File: src/rtl/resource_arbiter.sv
// Round-robin front end sharing one registered lookup resource among NUM_REQ requesters.
// One request in flight at a time: accept -> issue -> capture -> respond.
module resource_arbiter #(
  parameter int NUM_REQ = 4,
  parameter int ID_W    = 2
) (
  input  logic                    clk,
  input  logic                    reset,
  input  logic [NUM_REQ-1:0]      req_valid,
  input  logic [NUM_REQ*32-1:0]   req_addr,
  output logic [NUM_REQ-1:0]      req_ready,
  output logic [NUM_REQ-1:0]      rsp_valid,
  output logic [31:0]             rsp_data,
  output logic                    rsp_err,
  output logic                    busy,
  output logic [31:0]             resource_input,
  input  logic [31:0]             resource_output
);

  typedef enum logic [1:0] {
    IDLE,
    ISSUE,
    CAPTURE,
    RESP
  } state_t;

  state_t          state, state_nxt;
  logic [ID_W-1:0] last_grant;
  logic [ID_W-1:0] cur_id;
  logic [ID_W-1:0] winner;
  logic [ID_W-1:0] rr_idx;
  logic            found;
  logic [31:0]     win_addr;

  // Search starts just after the previous winner and wraps, so every holder is reached.
  always_comb begin
    winner = '0;
    rr_idx = '0;
    found  = 1'b0;
    for (int unsigned i = 1; i <= NUM_REQ; i++) begin
      rr_idx = ID_W'((32'(last_grant) + i) % NUM_REQ);
      if (!found && req_valid[rr_idx]) begin
        found  = 1'b1;
        winner = rr_idx;
      end
    end
  end

  always_comb begin
    win_addr = '0;
    for (int unsigned i = 0; i < NUM_REQ; i++) begin
      if (winner == ID_W'(i)) win_addr = req_addr[i*32 +: 32];
    end
  end

  always_comb begin
    state_nxt = state;
    req_ready = '0;
    busy      = (state != IDLE);
    case (state)
      IDLE: begin
        if (found) begin
          req_ready = NUM_REQ'(1) << winner;
          state_nxt = ISSUE;
        end
      end
      ISSUE:   state_nxt = CAPTURE;
      CAPTURE: state_nxt = RESP;
      RESP:    state_nxt = IDLE;
      default: state_nxt = IDLE;
    endcase
  end

  always_ff @(posedge clk) begin
    if (reset) state <= IDLE;
    else       state <= state_nxt;
  end

  always_ff @(posedge clk) begin
    if (reset) begin
      last_grant     <= ID_W'(NUM_REQ - 1);
      cur_id         <= '0;
      resource_input <= '0;
      rsp_data       <= '0;
      rsp_err        <= 1'b0;
      rsp_valid      <= '0;
    end else begin
      rsp_valid <= '0;
      case (state)
        IDLE: begin
          if (found) begin
            cur_id         <= winner;
            last_grant     <= winner;
            resource_input <= win_addr;
          end
        end
        ISSUE: resource_input <= '0;
        CAPTURE: begin
          rsp_data  <= resource_output;
          rsp_err   <= (resource_output == 32'hFFFF_FFFF);
          rsp_valid <= NUM_REQ'(1) << cur_id;
        end
        default: ;
      endcase
    end
  end

endmodule

File: config.mk
export PLATFORM = asap7
export DESIGN_NAME = resource_arbiter
export DESIGN_NICKNAME = d
export VERILOG_FILES = /design/src/rtl/resource_arbiter.sv
export SDC_FILE = /design/constraint.sdc
export NUM_CORES = 1
export LEC_CHECK = 0
export ABC_AREA = 1
export BUFFER_PORTS_ARGS = -buffer_cell BUFx2_ASAP7_75t_R
export CELL_PAD_IN_SITES_DETAIL_PLACEMENT = 1
export CELL_PAD_IN_SITES_GLOBAL_PLACEMENT = 1
export CORE_AREA = 1 1 13.5 18.7
export CORNER = WC
export DETAILED_ROUTE_END_ITERATION = 6
export DIE_AREA = 0 0 14.5 19.7
export PLACE_DENSITY = 0.9
export SLEW_MARGIN = 10
export SYNTH_ARGS = -nofsm -noshare
export SYNTH_HDL_FRONTEND = slang
export SYNTH_SLANG_ARGS = --single-unit
File: constraint.sdc
# times in ps, capacitances in fF
create_clock -name clk -period 685 [get_ports clk]
set_input_delay 137 -clock clk [delete_from_list [all_inputs] [get_ports clk]]
set_output_delay 137 -clock clk [all_outputs]
set_load 5 [all_outputs]
After elaboration in Yosys (flattened, before gate mapping):

Index checks and enable logic that the tools add are counted.

* flip-flop bits (word level): 75
* bits in latches: 0
* memory bits (writable): 0
* memory bits (read-only): 0
* input bits: 166
* output and inout port bits: 74
* logic and storage cells: 65
* memories: 0

* add/sub/neg operators: 4
* multiply operators: 0
* div/mod/pow operators: 0
* $lt $le $gt $ge: 4
* equality and inequality tests: 8
* shift-type cells: 2
* multiplexer cells: 26
* bitwise operators: 1
* reductions and logical operators: 13

Operator list (number)
* $mux 32: 5
* $pmux 32 s2: 1
* $eq 32x32->1 const B: 1
* $lt 2x3->1 const B: 4
* $mux 2: 5
* $bmux 1 s2: 4
* $eq 2x2->1 const B: 4
* $mux 1: 8
* $mux 4: 2
* $pmux 2 s4: 1
* $shl 1x2->4 const A: 2
* $add 2x1->2 const B: 2
* $add 2x2->2 const B: 2
* $eq 2x1->1 const B: 2
* $logic_not 2->1: 2
* $reduce_and 2->1: 2
* $reduce_bool 2->1: 2
* $logic_and 1x1->1: 3
* $logic_not 1->1: 3
* $ne 2x2->1 const B: 1
* $reduce_or 2->1: 1
* $not 1->1: 1

Longest topological paths before layout:

Gate-level depths: netlist (run 1).

* depth after elaboration: 20
* mapped depth: 16
* depth with buffers taken out: 12

Least setup slack after synthesis (run 1):

Ideal clock, no wire load.

* kind: input to output
* start: input req_valid[1]
* end: output req_ready[2]
* arrival time: 502.7 ps
* required time: 548.0 ps
* path slack: 45.3 ps
* stages on the path: 10
* path buffers: 2
* cell sequence: INVx1 -> NOR2x1 -> NOR2x1 -> NAND2x1 -> NAND2x2 -> NOR3x1 -> AOI21x1 -> BUFx4f -> BUFx4f -> AND4x1

* longest elaborated chain between the ends: 15
* elaborated cells on any way between the ends: 25
* those cells by class: 1 x shift; 18 x mux; 6 x reduce/logical

Ends and longest elaborated chain
* start: declaration: RTL line 9 `input logic [NUM_REQ-1:0] req_valid,`
* $bmux 1 s2: RTL line 42 `if (!found && req_valid[rr_idx]) begin`
* $mux 1 (not written as such): RTL line 42
* $mux 1: RTL line 42
* $logic_not 1->1: RTL line 42
* $logic_and 1x1->1: RTL line 42
* $mux 1: RTL line 42
* $logic_not 1->1: RTL line 42
* $logic_and 1x1->1: RTL line 42
* $mux 1: RTL line 42
* $logic_not 1->1: RTL line 42
* $logic_and 1x1->1: RTL line 42
* $mux 2: RTL line 42
* $shl 1x2->4: RTL line 63 `req_ready = NUM_REQ'(1) << winner;`
* $mux 4 (*): RTL line 62 `if (found) begin`
* $mux 4 (*): RTL line 60 `case (state)`
* end: declaration: RTL line 11 `output logic [NUM_REQ-1:0] req_ready,`

Mark *: on every way between the ends. The rest lies on a longest branch, timed or not. The select of a mux whose other input is x is not followed.

Worst setup path in the final report (run 1):

* start: register last_grant[0]
* end: output req_ready[3]

* longest elaborated chain between the ends: 16
* elaborated cells on any way between the ends: 29
* those cells by class: 4 x add/sub; 1 x shift; 18 x mux; 6 x reduce/logical

Ends and longest elaborated chain
* start: declaration: RTL line 28 `logic [ID_W-1:0] last_grant;`
* start signal: assignment: RTL line 81 `last_grant <= ID_W'(NUM_REQ - 1);`
* start signal: assignment: RTL line 93 `last_grant <= winner;`
* $add 2x1->2: RTL line 41 `rr_idx = ID_W'((32'(last_grant) + i) % NUM_REQ);`
* $bmux 1 s2: RTL line 42
* $mux 1 (not written as such): RTL line 42
* $mux 1: RTL line 42
* $logic_not 1->1: RTL line 42
* $logic_and 1x1->1: RTL line 42
* $mux 1: RTL line 42
* $logic_not 1->1: RTL line 42
* $logic_and 1x1->1: RTL line 42
* $mux 1: RTL line 42
* $logic_not 1->1: RTL line 42
* $logic_and 1x1->1: RTL line 42
* $mux 2: RTL line 42
* $shl 1x2->4: RTL line 63
* $mux 4 (*): RTL line 62
* $mux 4 (*): RTL line 60

Marked as above.

==> results.md, run 1 <==
Outcome:
- The flow ran to the end, and the final reports show no timing, DRC or antenna violations.

Power and ir drop:
- VDD sags by at most 0.00297 V.
- The sequential group share of total power is 0.176.
- Power spread over the standard cell area amounts to 8930 nW/um^2.
- Of the total power, the share spent switching nets is 0.535.
- Of the total power, the clock network draws 0.105.
- The internal power of the cells totals 0.442 mW.
- Of the total power, combinational logic draws 0.719.
- In this run the power spent charging and discharging nets is 0.509 mW.
- The static leakage power is 1170 nW.

Routing:
- The average wire per standard cell is 2.25 um.
- The final wirelength is 2.32 mm.
- After detailed routing, the number of remaining DRC violations is 0.
- The number of detailed-route iterations in the first pass is 4.
- The number of vias per cell after detailed routing is 6.49.
- The M2 wire length is 699 um.
- For this block, the initial DRC count from the detailed router was 151.
- For this block, the via count after detailed routing is 6,696.
- The routed length on M3 is 1.18 mm.
- The count of nets left with antenna violations once routing finished came out at 0.
- The total M4 wirelength after detailed routing is 309 um.

Cells and area:
- Compared with the post-synthesis result, the final layout area differs by 27.1%.
- At the end of the flow, the number of nets in the layout was 1,062.
- The footprint of the multi-input gates is 53.1 um^2.
- The fraction of final layout cells with drive strength greater than 1 is 0.416.
- Once layout is complete, the cells apart from fillers number 1,031.
- The number of antenna diodes in the final layout is 0.
- Registers take 21.9 um^2.
- The number of fillers in the final layout is 1,546.

GRT:
- For this run, the total global-route usage over all layers was measured as 0.0985.
- The first-pass GRT wire length is 3.50 mm.
- The largest net degree at the start of global routing is 41.
- For this run the aggregate overflow at the end of global routing stands at 0.
- The number of global-route vias before repair is 6,834.

Floorplanning:
- The width of the die is 14.5 um.
- The number of I/O pins is 240.
- The die outline area is 286 um^2.
- The floorplan die height is 19.7 um.
- After floorplanning, the core was sized to cover 219 um^2.
- The number of rows in the core area is 65.
- For this configuration, the core starts out at a cell density of 0.383.

Worst hold path:
- The launch instance of the worst min-delay path is resource_output[5].
- The sink of the worst hold path is rsp_data[5]$_SDFFE_PP0P_.
- Along the worst hold path, the cell count comes to 2.
- The worst hold-check path type is in2reg.

STA:
- In this run the tightest slew margin relative to its limit is 0.282.
- The tightest hold margin is 69.4 ps.
- Setup repair after global routing could not meet its margin everywhere.
- The routed design could run at a clock period as short as 676 ps.
- The transition time at the pin with the least slew margin is 230 ps.
- Of the available clock period, the critical path in the final layout requires 0.987.
- The hold violation count in the final report is 0.
- The number of setup violations in the final report is 0.
- The maximum clock frequency is 1480 MHz.
- The number of pins with negative max-slew slack in the final report is 0.
- The setup skew after layout is 6.24 ps.

Placement:
- The detailed-placement wirelength estimate is 1.87 mm.
- Routability-driven placement finished with a final weighted congestion of 0.575.
- Input and output buffers added on the ports amount to 239.
- Once placement completed, the tool counted placed cells totaling 1,002.

CTS:
- The TritonCTS clock tree is built.
- In this run, CTS created clock tree buffers numbering 9.
- The cell at the root of the clock tree is BUFx4.
- The insertion delay of the later-clocked pin in the worst-skew pair is 95 ps.
- CTS built an H-tree with a depth of 3.
- The number of hold buffers added after CTS was 0.
- The clock-pin transition on the worst setup and hold timing paths is 46 ps.
- In this run the deepest clock path goes through 2 buffers.
- The number of clock sinks is 75.

Setup path:
- The most frequent cell on the critical path is NOR2x1.
- The worst setup path is launched from a flip-flop.
- The cell with the biggest individual delay on the critical path is DFFHQNx1.
- STA puts the critical path data required time at 548 ps.
- In this run the critical register-to-register path is launched from last_grant[0]$_SDFFE_PP1P_.
- The critical path contains buffers and inverters numbering 3 combined.
- The end of the worst register-to-register path is resource_input[2]$_SDFFE_PP0P_.
- The maximum single-stage delay on the critical path is 104 ps.
- The arrival time at the worst endpoint is 539 ps.
- In this design, the largest share of critical-path delay is due to simple AND/OR/NAND/NOR gates.
- The critical path endpoint category is an output port.
- The critical path class is reg2out.
- Traced cell by cell, the critical path runs through BUFx6f -> XNOR2x2 -> NOR2x1 -> NOR2x1 -> INVx2 -> AOI21x1 -> OAI21x1 -> AND4x1 -> BUFx3.
- The register-to-register setup slack is 31 ps.
- The depth of the most critical reg-to-reg path is 14.
- The largest fanout of any net on the critical path is 6.

Synthesis:
- The distinct cell type count after synthesis is 26.
- The most common flop cell mapped by yosys is DFFHQNx1.
- The post-synthesis sequential area ratio is 0.261.
- In the post-synthesis netlist, the biggest area contributors are DFFHQNx1 (26%), NAND3x1 (25%), NAND2x1 (12%).
- Ranked by instance count, the synthesized netlist is headed by NAND3x1 (130), NAND2x1 (118), INVx1 (83).
- Of the post-synthesis cell area, the dominant cell type holds 0.261.
- Counting flops and latches in the post-synthesis netlist gives 75.
- Synthesis produced a netlist with a net count of 832.
- The leading area contributor after synthesis is DFFHQNx1.
- A synthesized cell averages 0.126 um^2.
- The cell area that synthesis handed to floorplanning was 83.9 um^2.
- Of all flip-flops after synthesis, the portion carrying an async set or reset was 0.
- The most frequently used cell type in the post-synthesis netlist is NAND3x1.
- After technology mapping, the gate count stands at 666.
- The Yosys warning count is 1.

Run:
- The total of max-cap violations is 0.
-- worst reg2reg max path, delay by kind of cell, from the launching register on --
family / cells / stage delay, ps
compound gates: 3 / 70
simple gates: 5 / 170
flops: 1 / 104
buf+inv: 5 / 222
xor+xnor: 1 / 69
-- power by group through the flow --
| stage | clock, mW | combinational [mW] | sequential, mW |
|---|---|---|---|
| after detailed placement | 0 | 0.668 | 0.172 |
| final | 0.100 | 0.684 | 0.168 |
| after global routing | 0.104 | 0.713 | 0.170 |
| after global placement | 0 | 0.660 | 0.172 |
| after CTS | 0.101 | 0.675 | 0.168 |
| after floorplan | 0 | 0.588 | 0.169 |
-- metrics by stage --
stage	setup TNS [ps]	total power [mW]	cell area, um^2	setup slack [ps]	util
2_1_floorplan	0	0.758	83.9	45.3	-
3_3_place_gp	0	0.832	102	40.6	0.467
3_5_place_dp	0	0.840	102	33.8	0.467
4_1_cts	0	0.944	106	0.483	0.482
5_1_grt	-37.4	0.986	107	-11.3	0.487
6_report	0	0.952	107	9.17	0.487
-- state kept, by name, summed over array words and instances, names as in the netlist --
name,cells
state,2
rsp_err,1
rsp_valid,4
resource_input,32
cur_id,2
rsp_data,32
last_grant,2
-- metal layers --
layer  GRT usage  share of wire  up-vias
M3         0.210           0.51      395
M7             0              0        -
M1             -              -     2641
M5        0.0424          0.056        2
M4        0.0586           0.13      132
M6             0              0        0
M2         0.169           0.30     3526
-- how the worst max path moves through the flow --
| stage | start | to | cells past startpoint |
|---|---|---|---|
| after detailed placement | req_valid[3] | resource_input[20]$_SDFFE_PP0P_ | 14 |
| after CTS | last_grant[0]$_SDFFE_PP1P_ | req_ready[1] | 10 |
| after floorplan | req_valid[1] | req_ready[2] | 10 |
| final | last_grant[0]$_SDFFE_PP1P_ | req_ready[3] | 9 |
| after global routing | last_grant[0]$_SDFFE_PP1P_ | req_ready[1] | 9 |
| after global placement | req_valid[1] | resource_input[10]$_SDFFE_PP0P_ | 13 |
-- cells in the final DEF, fill, tap and decap left out, types with 2 or more instances in the layout --
cell	Yosys	routed
BUFx4	0	9
NAND2x2	3	5
BUFx3	7	9
AOI21x1	37	37
NAND2x1	118	116
DFFHQNx1	75	74
INVx2	2	4
BUFx6f	9	9
BUFx5	4	5
NOR2x2	1	3
BUFx2	29	251
OAI21x1	41	41
AND2x2	6	6
AO21x1	9	8
AND5x1	2	2
OA21x2	62	62
AND3x1	4	4
AND4x1	14	14
NOR3x1	2	2
INVx6	0	3
NAND3x1	130	130
NOR2x1	19	17
BUFx24	0	3
INVx1	83	80
-- kinds of logic (layout without fill, tap and decap cells) --
group,after synthesis,in the layout,synth area share
flops,75,75,0.261
simple gates,299,299,0.432
xor+xnor,1,1,0.00191
compound gates,150,150,0.195
buf+inv,141,376,0.110
-- what timing repair did --
item,CTS,global route
endpoints found under the setup margin,4,4
gates resized for setup,7,12
setup buffers,4,8
gates cloned,0,1
hold endpoints to repair,0,0
pin swaps,2,10
-- cell type report --
cell class | count | area share
clock buffer | 12 | 0.0209
clock inverter | 4 | 0.00656
inverter | 86 | 0.0371
multi-input combinational | 450 | 0.498
sequential | 75 | 0.205
tap | 130 | 0.0356
timing repair buffer | 274 | 0.197
Note: power is estimated with default switching activity, not from simulation.
==> run 2: changes to the inputs <==
--- a/config.mk
+++ b/config.mk
@@ -5,14 +5,14 @@
 export SDC_FILE = /design/constraint.sdc
 export NUM_CORES = 1
 export LEC_CHECK = 0
-export ABC_AREA = 1
+export ABC_AREA = 0
 export BUFFER_PORTS_ARGS = -buffer_cell BUFx2_ASAP7_75t_R
 export CELL_PAD_IN_SITES_DETAIL_PLACEMENT = 1
 export CELL_PAD_IN_SITES_GLOBAL_PLACEMENT = 1
-export CORE_AREA = 1 1 13.5 18.7
+export CORE_AREA = 1 1 13.3 18.4
 export CORNER = WC
 export DETAILED_ROUTE_END_ITERATION = 6
-export DIE_AREA = 0 0 14.5 19.7
+export DIE_AREA = 0 0 14.3 19.4
 export PLACE_DENSITY = 0.9
 export SLEW_MARGIN = 10
 export SYNTH_ARGS = -nofsm -noshare
==> constraint.sdc (replaced) <==
# times in ps, capacitances in fF
create_clock -name clk -period 710 [get_ports clk]
set_input_delay 142 -clock clk [delete_from_list [all_inputs] [get_ports clk]]
set_output_delay 142 -clock clk [all_outputs]
set_load 5 [all_outputs]
==> run 2 against run 1 <==
  * Synthesized area fell by 6.3%
  * Final area fell by 9.6%
  * Global-route usage rose by 0.31 points
  * Utilization fell by 3.2 points
  * Via count rose by 7.1%
  * Total power fell by 64%
  * Sequential share of layout area rose by 2.2 points
  * Cell count fell by 3.4%
  * Critical path type unchanged
==> results.md, run 2 <==
Cells and area:
- Largest registers in the final layout: resource_input x32, rsp_data x32, rsp_valid x4 (unchanged).
- The count of placed standard cells in the final layout, fillers left out is 996 (was 1,031).
- The net count reported at finish is 1,029 (was 1,062).
- Highest-count cells in the layout ignoring fill and taps: BUFx2 (251), INVx1 (110), DFFHQNx1 (73), AND2x2 (69), OA211x2 (68) (was BUFx2 (251), NAND3x1 (130), NAND2x1 (116), INVx1 (80), DFFHQNx1 (74)).
- The final instance area is 96.4 um^2 (was 107 um^2).
- The number of antenna diodes was 0 (unchanged).
- The most frequent standard cell in the layout excluding fill and tap cells is BUFx2 (unchanged).
- The fraction of final layout cells with drive strength greater than 1 came to 0.524 (was 0.416).
- The number of fillers in the final layout was 1,518 (was 1,546).
- The relative area change from synthesis to final layout is 22.6% (was 27.1%).

Synthesis:
- The synthesized flop and latch total was 75 (unchanged).
- The most common flop cell mapped by yosys is DFFHQNx1 (unchanged).
- The per-instance average area after synthesis is 0.114 um^2 (was 0.126 um^2).
- The cell area after synthesis came to 78.6 um^2 (was 83.9 um^2).
- The most frequently used cell type in the post-synthesis netlist is INVx1 (was NAND3x1).
- Post-synth top cells: INVx1 (111), BUFx2 (81), DFFHQNx1 (75) (was NAND3x1 (130), NAND2x1 (118), INVx1 (83)).
- The share of the synthesized area in the top cell type is 0.278 (was 0.261).
- Top post-synthesis cells by area: DFFHQNx1 (28%), AO221x1 (12%), OA211x2 (10%) (was DFFHQNx1 (26%), NAND3x1 (25%), NAND2x1 (12%)).
- The post-synth net total is 857 (was 832).
- The number of cells produced by synthesis is 691 (was 666).
- The leading area contributor after synthesis is DFFHQNx1 (unchanged).
- The post-synthesis sequential area ratio came to 0.278 (was 0.261).
- The Yosys warning count is 1 (unchanged).
- The share of synthesized flip-flops with an asynchronous set or reset is 0 (unchanged).
- The distinct cell type count after synthesis is 27 (was 26).

Routing:
- The total DRC errors in the routed layout is 0 (unchanged).
- The initial DRC count is 244 (was 151).
- The number of detailed-route iterations in the first pass was 5 (was 4).
- The count of nets left with antenna violations after detail routing is 0 (unchanged).
- The number of vias per cell after detailed routing came to 7.20 (was 6.49).
- The total vias in the final route came to 7,173 (was 6,696).
- The uppermost signal routing layer after detailed routing is M5.
- The M2 wire length is 771 um (was 699 um).
- The final wirelength is 2.37 mm (was 2.32 mm).
- The routed length on M3 came to 1.19 mm (was 1.18 mm).
- The average wire per standard cell is 2.38 um (was 2.25 um).
- The total M4 wirelength after detailed routing came to 214 um (was 309 um).

GRT:
- The aggregate global routing overflow is 0 (unchanged).
- The global routing usage summed across all routing layers is 0.102 (was 0.0985).
- The largest net degree at the start of global routing is 65 (was 41).
- The number of global-route vias before repair is 7,195 (was 6,834).
- The first-pass GRT wire length came to 3.64 mm (was 3.50 mm).

Floorplanning:
- The number of rows in the core area is 64 (was 65).
- The floorplan die height is 19.4 um (was 19.7 um).
- The initial core utilization was 0.371 (was 0.383).
- The width of the die is 14.3 um (was 14.5 um).
- The die outline area is 277 um^2 (was 286 um^2).
- The number of I/O pins is 240 (unchanged).
- The core area is 212 um^2 (was 219 um^2).

Setup path:
- The kind of launch point of the worst setup path is a flip-flop (unchanged).
- The most frequent cell on the critical path is BUFx2 (was NOR2x1).
- The largest fanout of any net on the critical path was 33 (was 6).
- The worst path required time is 568 ps (was 548 ps).
- List of cells traversed by the critical path: BUFx2 -> AO32x1 -> OR2x2 -> NOR2x1 -> AND2x2 -> BUFx2 (was BUFx6f -> XNOR2x2 -> NOR2x1 -> NOR2x1 -> INVx2 -> AOI21x1 -> OAI21x1 -> AND4x1 -> BUFx3).
- The maximum single-stage delay on the critical path is 98 ps (was 104 ps).
- The critical path class is reg2out (unchanged).
- The cell with the biggest individual delay on the critical path is BUFx2 (was DFFHQNx1).
- The arrival time at the worst endpoint is 512 ps (was 539 ps).
- The critical path endpoint category is an output port (unchanged).

Placement:
- The final estimated routing congestion in global placement is 0.554 (was 0.575).
- The total placed cells including tap cells is 980 (was 1,002).
- The placement-stage worst setup slack is 105 ps (was 33.8 ps).
- The detailed-placement wirelength estimate is 1.82 mm (was 1.87 mm).
- The area after detailed placement is 93.9 um^2 (was 102 um^2).
- The number of buffer cells added on primary ports was 239 (unchanged).

Power and ir drop:
- The worst voltage drop across the vdd grid is 0.000977 V (was 0.00297 V).
- The total net switching power is 0.118 mW (was 0.509 mW).
- The power density relative to cell area is 3600 nW/um^2 (was 8930 nW/um^2).
- The cell-internal power was 0.228 mW (was 0.442 mW).
- The switching power as a share of total power came to 0.339 (was 0.535).
- The total power consumption of the routed design is 0.347 mW (was 0.952 mW).
- The sequential group share of total power was 0.341 (was 0.176).
- The static leakage power is 1180 nW (was 1170 nW).
- The clock network fraction of design power came to 0.262 (was 0.105).
- The part of the total power dissipated in combinational logic is 0.397 (was 0.719).

STA:
- The headroom to the max-slew limit is 0.255 (was 0.282).
- Setup repair after global routing missed its margin: no (was yes).
- The number of pins with negative max-slew slack in the final report is 0 (unchanged).
- The minimum setup slack in the final design is 55.7 ps (was 9.17 ps).
- The setup total negative slack is 0 ps (unchanged).
- The hold violation count in the final report is 0 (unchanged).
- The worst path needs 654 ps of the cycle, external delays included.
- The final clock period utilization by the worst path is 0.922.
- The setup skew after layout is 5.66 ps (was 6.24 ps).
- Derived from the worst setup path, the maximum achievable clock frequency is 1530 MHz.
- The number of setup violations in the final report is 0 (unchanged).
- The transition time at the pin with the least slew margin is 238 ps (was 230 ps).

CTS:
- The clock tree buffer depth is 2 (unchanged).
- The post-cts sizing count is 0 (was 7).
- The CTS buffer count is 9 (unchanged).
- The TritonCTS clock tree is built (unchanged).
- The cell at the root of the clock tree is BUFx4 (unchanged).
- The clock-pin transition on the worst setup and hold timing paths came to 38 ps (was 46 ps).
- The number of clock sinks is 75 (unchanged).
- The maximum level of the CTS H-tree is 3 (unchanged).
- The insertion delay of the later-clocked pin in the worst-skew pair is 93 ps (was 95 ps).
- The post-CTS setup buffer count is 0 (was 4).
- The hold buffer count at cts came to 0 (unchanged).

Run:
- The total of max-cap violations came to 0 (unchanged).

Outcome:
- Status: finished, final reports clean (unchanged).

Worst hold path:
- The worst hold-check path type is in2reg (unchanged).
==> run 2: changes by cell type in the layout (fill, tap and decap cells not counted), moves of 40 or more <==
| cell | change |
|---|---|
| OA211x2 | +68 |
| NAND2x1 | -78 |
| OAI21x1 | -40 |
| NAND3x1 | -129 |
| AO221x1 | +64 |
| AND2x2 | +63 |
==> run 2: final timing paths <==
kind                              startpoint                             end  slack [ps]  cells past startpoint
setup / recovery  last_grant[1]$_SDFFE_PP1P_                    req_ready[3]          56                      6
hold / removal                         reset      last_grant[0]$_SDFFE_PP1P_          89                      2
setup reg to reg  last_grant[0]$_SDFFE_PP1P_  resource_input[9]$_SDFFE_PP0P_         165                      6
hold reg to reg       cur_id[0]$_SDFFE_PP0P_         rsp_valid[2]$_SDFF_PP0_          96                      1
==> run 2: cell families (layout without fill, tap and decap cells) <==
group	after synthesis	after routing	share of synthesized area
AOI/OAI and AO/OA	242	242	0.375
buffers and inverters	208	385	0.157
DFF	75	75	0.278
and+or+nand+nor	166	166	0.190
==> run 2: final cells by class <==
cell class / count / area [um^2] / share of cell area
clock buffer: 14 / 2.32 / 0.0240
sequential: 75 / 21.9 / 0.227
clock inverter: 2 / 0.190 / 0.00197
tap: 128 / 3.73 / 0.0387
inverter: 112 / 4.93 / 0.0511
multi-input combinational: 408 / 44.4 / 0.461
timing repair buffer: 257 / 18.9 / 0.196
==> run 2: metrics by stage <==
stage | hold WS [ps] | utilization
after CTS | 85.9 | 0.455
after floorplan | 90.7 | -
after detailed placement | 95.1 | 0.443
after global placement | 93.9 | 0.443
after global routing | 84.4 | 0.455
final | 88.5 | 0.455
==> run 2: critical path, delay by kind of cell, from the launching register on <==
family	cells	cell delay, ps
AOI/OAI and AO/OA	1	80
buffers and inverters	2	139
DFF	1	92
and+or+nand+nor	3	103
==> run 2: power groups by stage <==
stage / clock network (mW) / logic (mW) / registers, mW
2_1_floorplan: 0 / 0.110 / 0.122
3_3_place_gp: 0 / 0.136 / 0.122
3_5_place_dp: 0 / 0.138 / 0.122
4_1_cts: 0.0919 / 0.139 / 0.118
5_1_grt: 0.0951 / 0.144 / 0.119
6_report: 0.0911 / 0.138 / 0.118
==> run 2: metal layers <==
metal / up-vias / global-route usage
M1: 2760 / -
M2: 3762 / 0.185
M3: 487 / 0.222
M4: 164 / 0.0318
M5: 0 / 0.0540
M6: 0 / 0
M7: - / 0
==> run 3: changes to the inputs <==
--- a/config.mk
+++ b/config.mk
@@ -6,6 +6,7 @@
 export NUM_CORES = 1
 export LEC_CHECK = 0
 export ABC_AREA = 0
+export ABC_CLOCK_PERIOD_IN_PS = 710
 export BUFFER_PORTS_ARGS = -buffer_cell BUFx2_ASAP7_75t_R
 export CELL_PAD_IN_SITES_DETAIL_PLACEMENT = 1
 export CELL_PAD_IN_SITES_GLOBAL_PLACEMENT = 1
@@ -14,6 +15,7 @@
 export DETAILED_ROUTE_END_ITERATION = 6
 export DIE_AREA = 0 0 14.3 19.4
 export PLACE_DENSITY = 0.9
+export REMOVE_ABC_BUFFERS = 1
 export SLEW_MARGIN = 10
 export SYNTH_ARGS = -nofsm -noshare
 export SYNTH_HDL_FRONTEND = slang
==> run 3 against run 2 <==
  * First-iteration DRC count fell by 18%
  * Clock skew down 0.40 ps
  * Total power shrank 3.5%
  * Routed wire length is 3.7% higher
  * Critical endpoint is now req_ready[0]
==> results.md, run 3 (synthesized netlist as in run 2, its figures left out) <==
Outcome:
- Status: finished, final reports clean (unchanged).

Setup path:
- The maximum single-stage delay on the critical path is 112 ps (was 98 ps).
- List of cells traversed by the critical path: NAND2x1 -> OA211x2 -> OA21x2 -> AND3x1 -> BUFx2 (was BUFx2 -> AO32x1 -> OR2x2 -> NOR2x1 -> AND2x2 -> BUFx2).
- The worst path required time is 568 ps (about the same).
- The critical path endpoint category is an output port (unchanged).
- The arrival time at the worst endpoint was 509 ps (was 512 ps).
- The cell with the biggest individual delay on the critical path is DFFHQNx1 (was BUFx2).
- The largest fanout of any net on the critical path is 12 (was 33).
- The critical path class is reg2out (unchanged).
- The kind of launch point of the worst setup path is a flip-flop (unchanged).

Cells and area:
- The relative area change from synthesis to final layout was 21.9% (was 22.6%).
- Largest registers in the final layout: resource_input x32, rsp_data x32, rsp_valid x4 (unchanged).
- The most frequent standard cell in the layout excluding fill and tap cells is BUFx2 (unchanged).
- The fraction of final layout cells with drive strength greater than 1 came to 0.524 (unchanged).
- Highest-count cells in the layout ignoring fill and taps: BUFx2 (253), INVx1 (110), DFFHQNx1 (73), AND2x2 (69), OA211x2 (68) (was BUFx2 (251), INVx1 (110), DFFHQNx1 (73), AND2x2 (69), OA211x2 (68)).
- The number of fillers in the final layout is 1,506 (was 1,518).
- The number of antenna diodes is 0 (unchanged).
- The net count reported at finish was 1,029 (unchanged).

Routing:
- The final wirelength was 2.46 mm (was 2.37 mm).
- The total vias in the final route was 7,332 (was 7,173).
- The count of nets left with antenna violations after detail routing is 0 (unchanged).
- The number of vias per cell after detailed routing is 7.36 (was 7.20).
- The average wire per standard cell came to 2.47 um (was 2.38 um).
- The number of detailed-route iterations in the first pass is 5 (unchanged).
- The initial DRC count came to 200 (was 244).
- The total DRC errors in the routed layout is 0 (unchanged).

Power and ir drop:
- The static leakage power is 1170 nW (was 1180 nW).
- The power density relative to cell area is 3500 nW/um^2 (was 3600 nW/um^2).
- The worst voltage drop across the vdd grid is 0.000953 V (was 0.000977 V).

CTS:
- The hold buffer count at cts is 0 (unchanged).
- The TritonCTS clock tree is built (unchanged).
- The post-cts sizing count is 0 (unchanged).
- The insertion delay of the later-clocked pin in the worst-skew pair came to 95 ps (was 93 ps).
- The number of clock sinks came to 75 (unchanged).
- The clock tree buffer depth was 2 (unchanged).
- The maximum level of the CTS H-tree is 3 (unchanged).
- The post-CTS setup buffer count was 0 (unchanged).
- The CTS buffer count is 9 (unchanged).
- The clock-pin transition on the worst setup and hold timing paths is 37 ps (was 38 ps).
- The cell at the root of the clock tree is BUFx4 (unchanged).

STA:
- The transition time at the pin with the least slew margin is 228 ps (was 238 ps).
- The number of setup violations in the final report came to 0 (unchanged).
- The number of pins with negative max-slew slack in the final report is 0 (unchanged).
- The minimum setup slack in the final design came to 58.5 ps (was 55.7 ps).
- The setup skew after layout is 5.26 ps (was 5.66 ps).
- The minimum clock period after layout is 651 ps (was 654 ps).
- The headroom to the max-slew limit was 0.289 (was 0.255).
- Setup repair after global routing missed its margin: no (unchanged).
- The maximum clock frequency is 1530 MHz (about the same).
- The tightest hold margin is 82.9 ps (was 88.5 ps).
- The final clock period utilization by the worst path is 0.918 (was 0.922).
- The hold violation count in the final report was 0 (unchanged).

Floorplanning:
- The die outline area is 277 um^2 (unchanged).
- The number of rows in the core area is 64 (unchanged).
- The core area is 212 um^2 (unchanged).
- The number of I/O pins came to 240 (unchanged).
- The initial core utilization is 0.371 (unchanged).
- The floorplan die height came to 19.4 um (unchanged).
- The width of the die came to 14.3 um (unchanged).

Placement:
- The placement-stage worst setup slack came to 109 ps (was 105 ps).
- The final estimated routing congestion in global placement was 0.565 (was 0.554).
- The detailed-placement wirelength estimate is 1.80 mm (was 1.82 mm).
- The number of buffer cells added on primary ports is 239 (unchanged).

GRT:
- The aggregate global routing overflow is 0 (unchanged).
- The number of global-route vias before repair was 7,217 (was 7,195).
- The global routing usage summed across all routing layers is 0.106 (was 0.102).
- The first-pass GRT wire length is 3.74 mm (was 3.64 mm).
- The largest net degree at the start of global routing is 65 (unchanged).

Worst hold path:
- The worst hold-check path type was in2reg (unchanged).

Run:
- The total of max-cap violations was 0 (unchanged).
-- run 3: cell count changes in the layout (fill, tap and decap cells not counted) --
cell / previous run / this run
BUFx2: 251 / 253
INVx5: 0 / 1
BUFx5: 3 / 1
BUFx24: 2 / 1
BUFx4f: 1 / 2
BUFx10: 2 / 1
-- run 3: per-stage QoR --
stage	utilization	cell area (um^2)	cells	power [mW]	TNS, ps
floorplan	-	71.2	595	0.221	-9428
global placement	0.443	93.8	980	0.259	0
detailed placement	0.443	93.8	980	0.261	0
CTS	0.453	95.9	996	0.337	0
global route	0.453	95.9	996	0.346	0
finish	0.453	95.9	996	0.335	0
-- run 3: where the power goes --
part / switching, mW / internal [mW]
Clock: 0.0393 / 0.0395
Sequential: 0.00399 / 0.114
Combinational: 0.0756 / 0.0615
Total: 0.119 / 0.215
-- run 3: area by class of cell --
cell class	count	area, um^2	area share
clock buffers	13	1.79	0.0187
clock inverters	3	0.292	0.00304
inverters	112	4.93	0.0514
multi-input cells	408	44.4	0.463
flip-flops and latches	75	21.9	0.228
well taps	128	3.73	0.0389
repair buffers	257	18.8	0.196
-- run 3: worst max-delay path: cells and delay by family, from the launching register on --
family | cells | cell delay [ps]
and+or+nand+nor | 2 | 100
DFF | 1 | 112
buffers and inverters | 1 | 43
AOI/OAI and AO/OA | 2 | 155
-- run 3: worst paths after layout --
path	start	end	slack, ps	depth (start not counted)
worst max register to register	last_grant[0]$_SDFFE_PP1P_	resource_input[13]$_SDFFE_PP0P_	153	6
worst max-delay path	last_grant[0]$_SDFFE_PP1P_	req_ready[0]	59	5
worst min register to register	cur_id[1]$_SDFFE_PP0P_	rsp_valid[1]$_SDFF_PP0_	98	1
worst min-delay path	reset	last_grant[0]$_SDFFE_PP1P_	83	2
-- run 3: layer usage --
| metal | part of all wire | global-route usage | vias up | wire length [um] |
|---|---|---|---|---|
| M2 | 0.34 | 0.204 | 3871 | 826 |
| M4 | 0.12 | 0.0480 | 145 | 294 |
| M7 | 0 | 0 | - | 0 |
| M5 | 0.077 | 0.0581 | 0 | 189 |
| M3 | 0.47 | 0.210 | 556 | 1150 |
| M6 | 0 | 0 | 0 | 0 |
| M1 | - | - | 2760 | - |
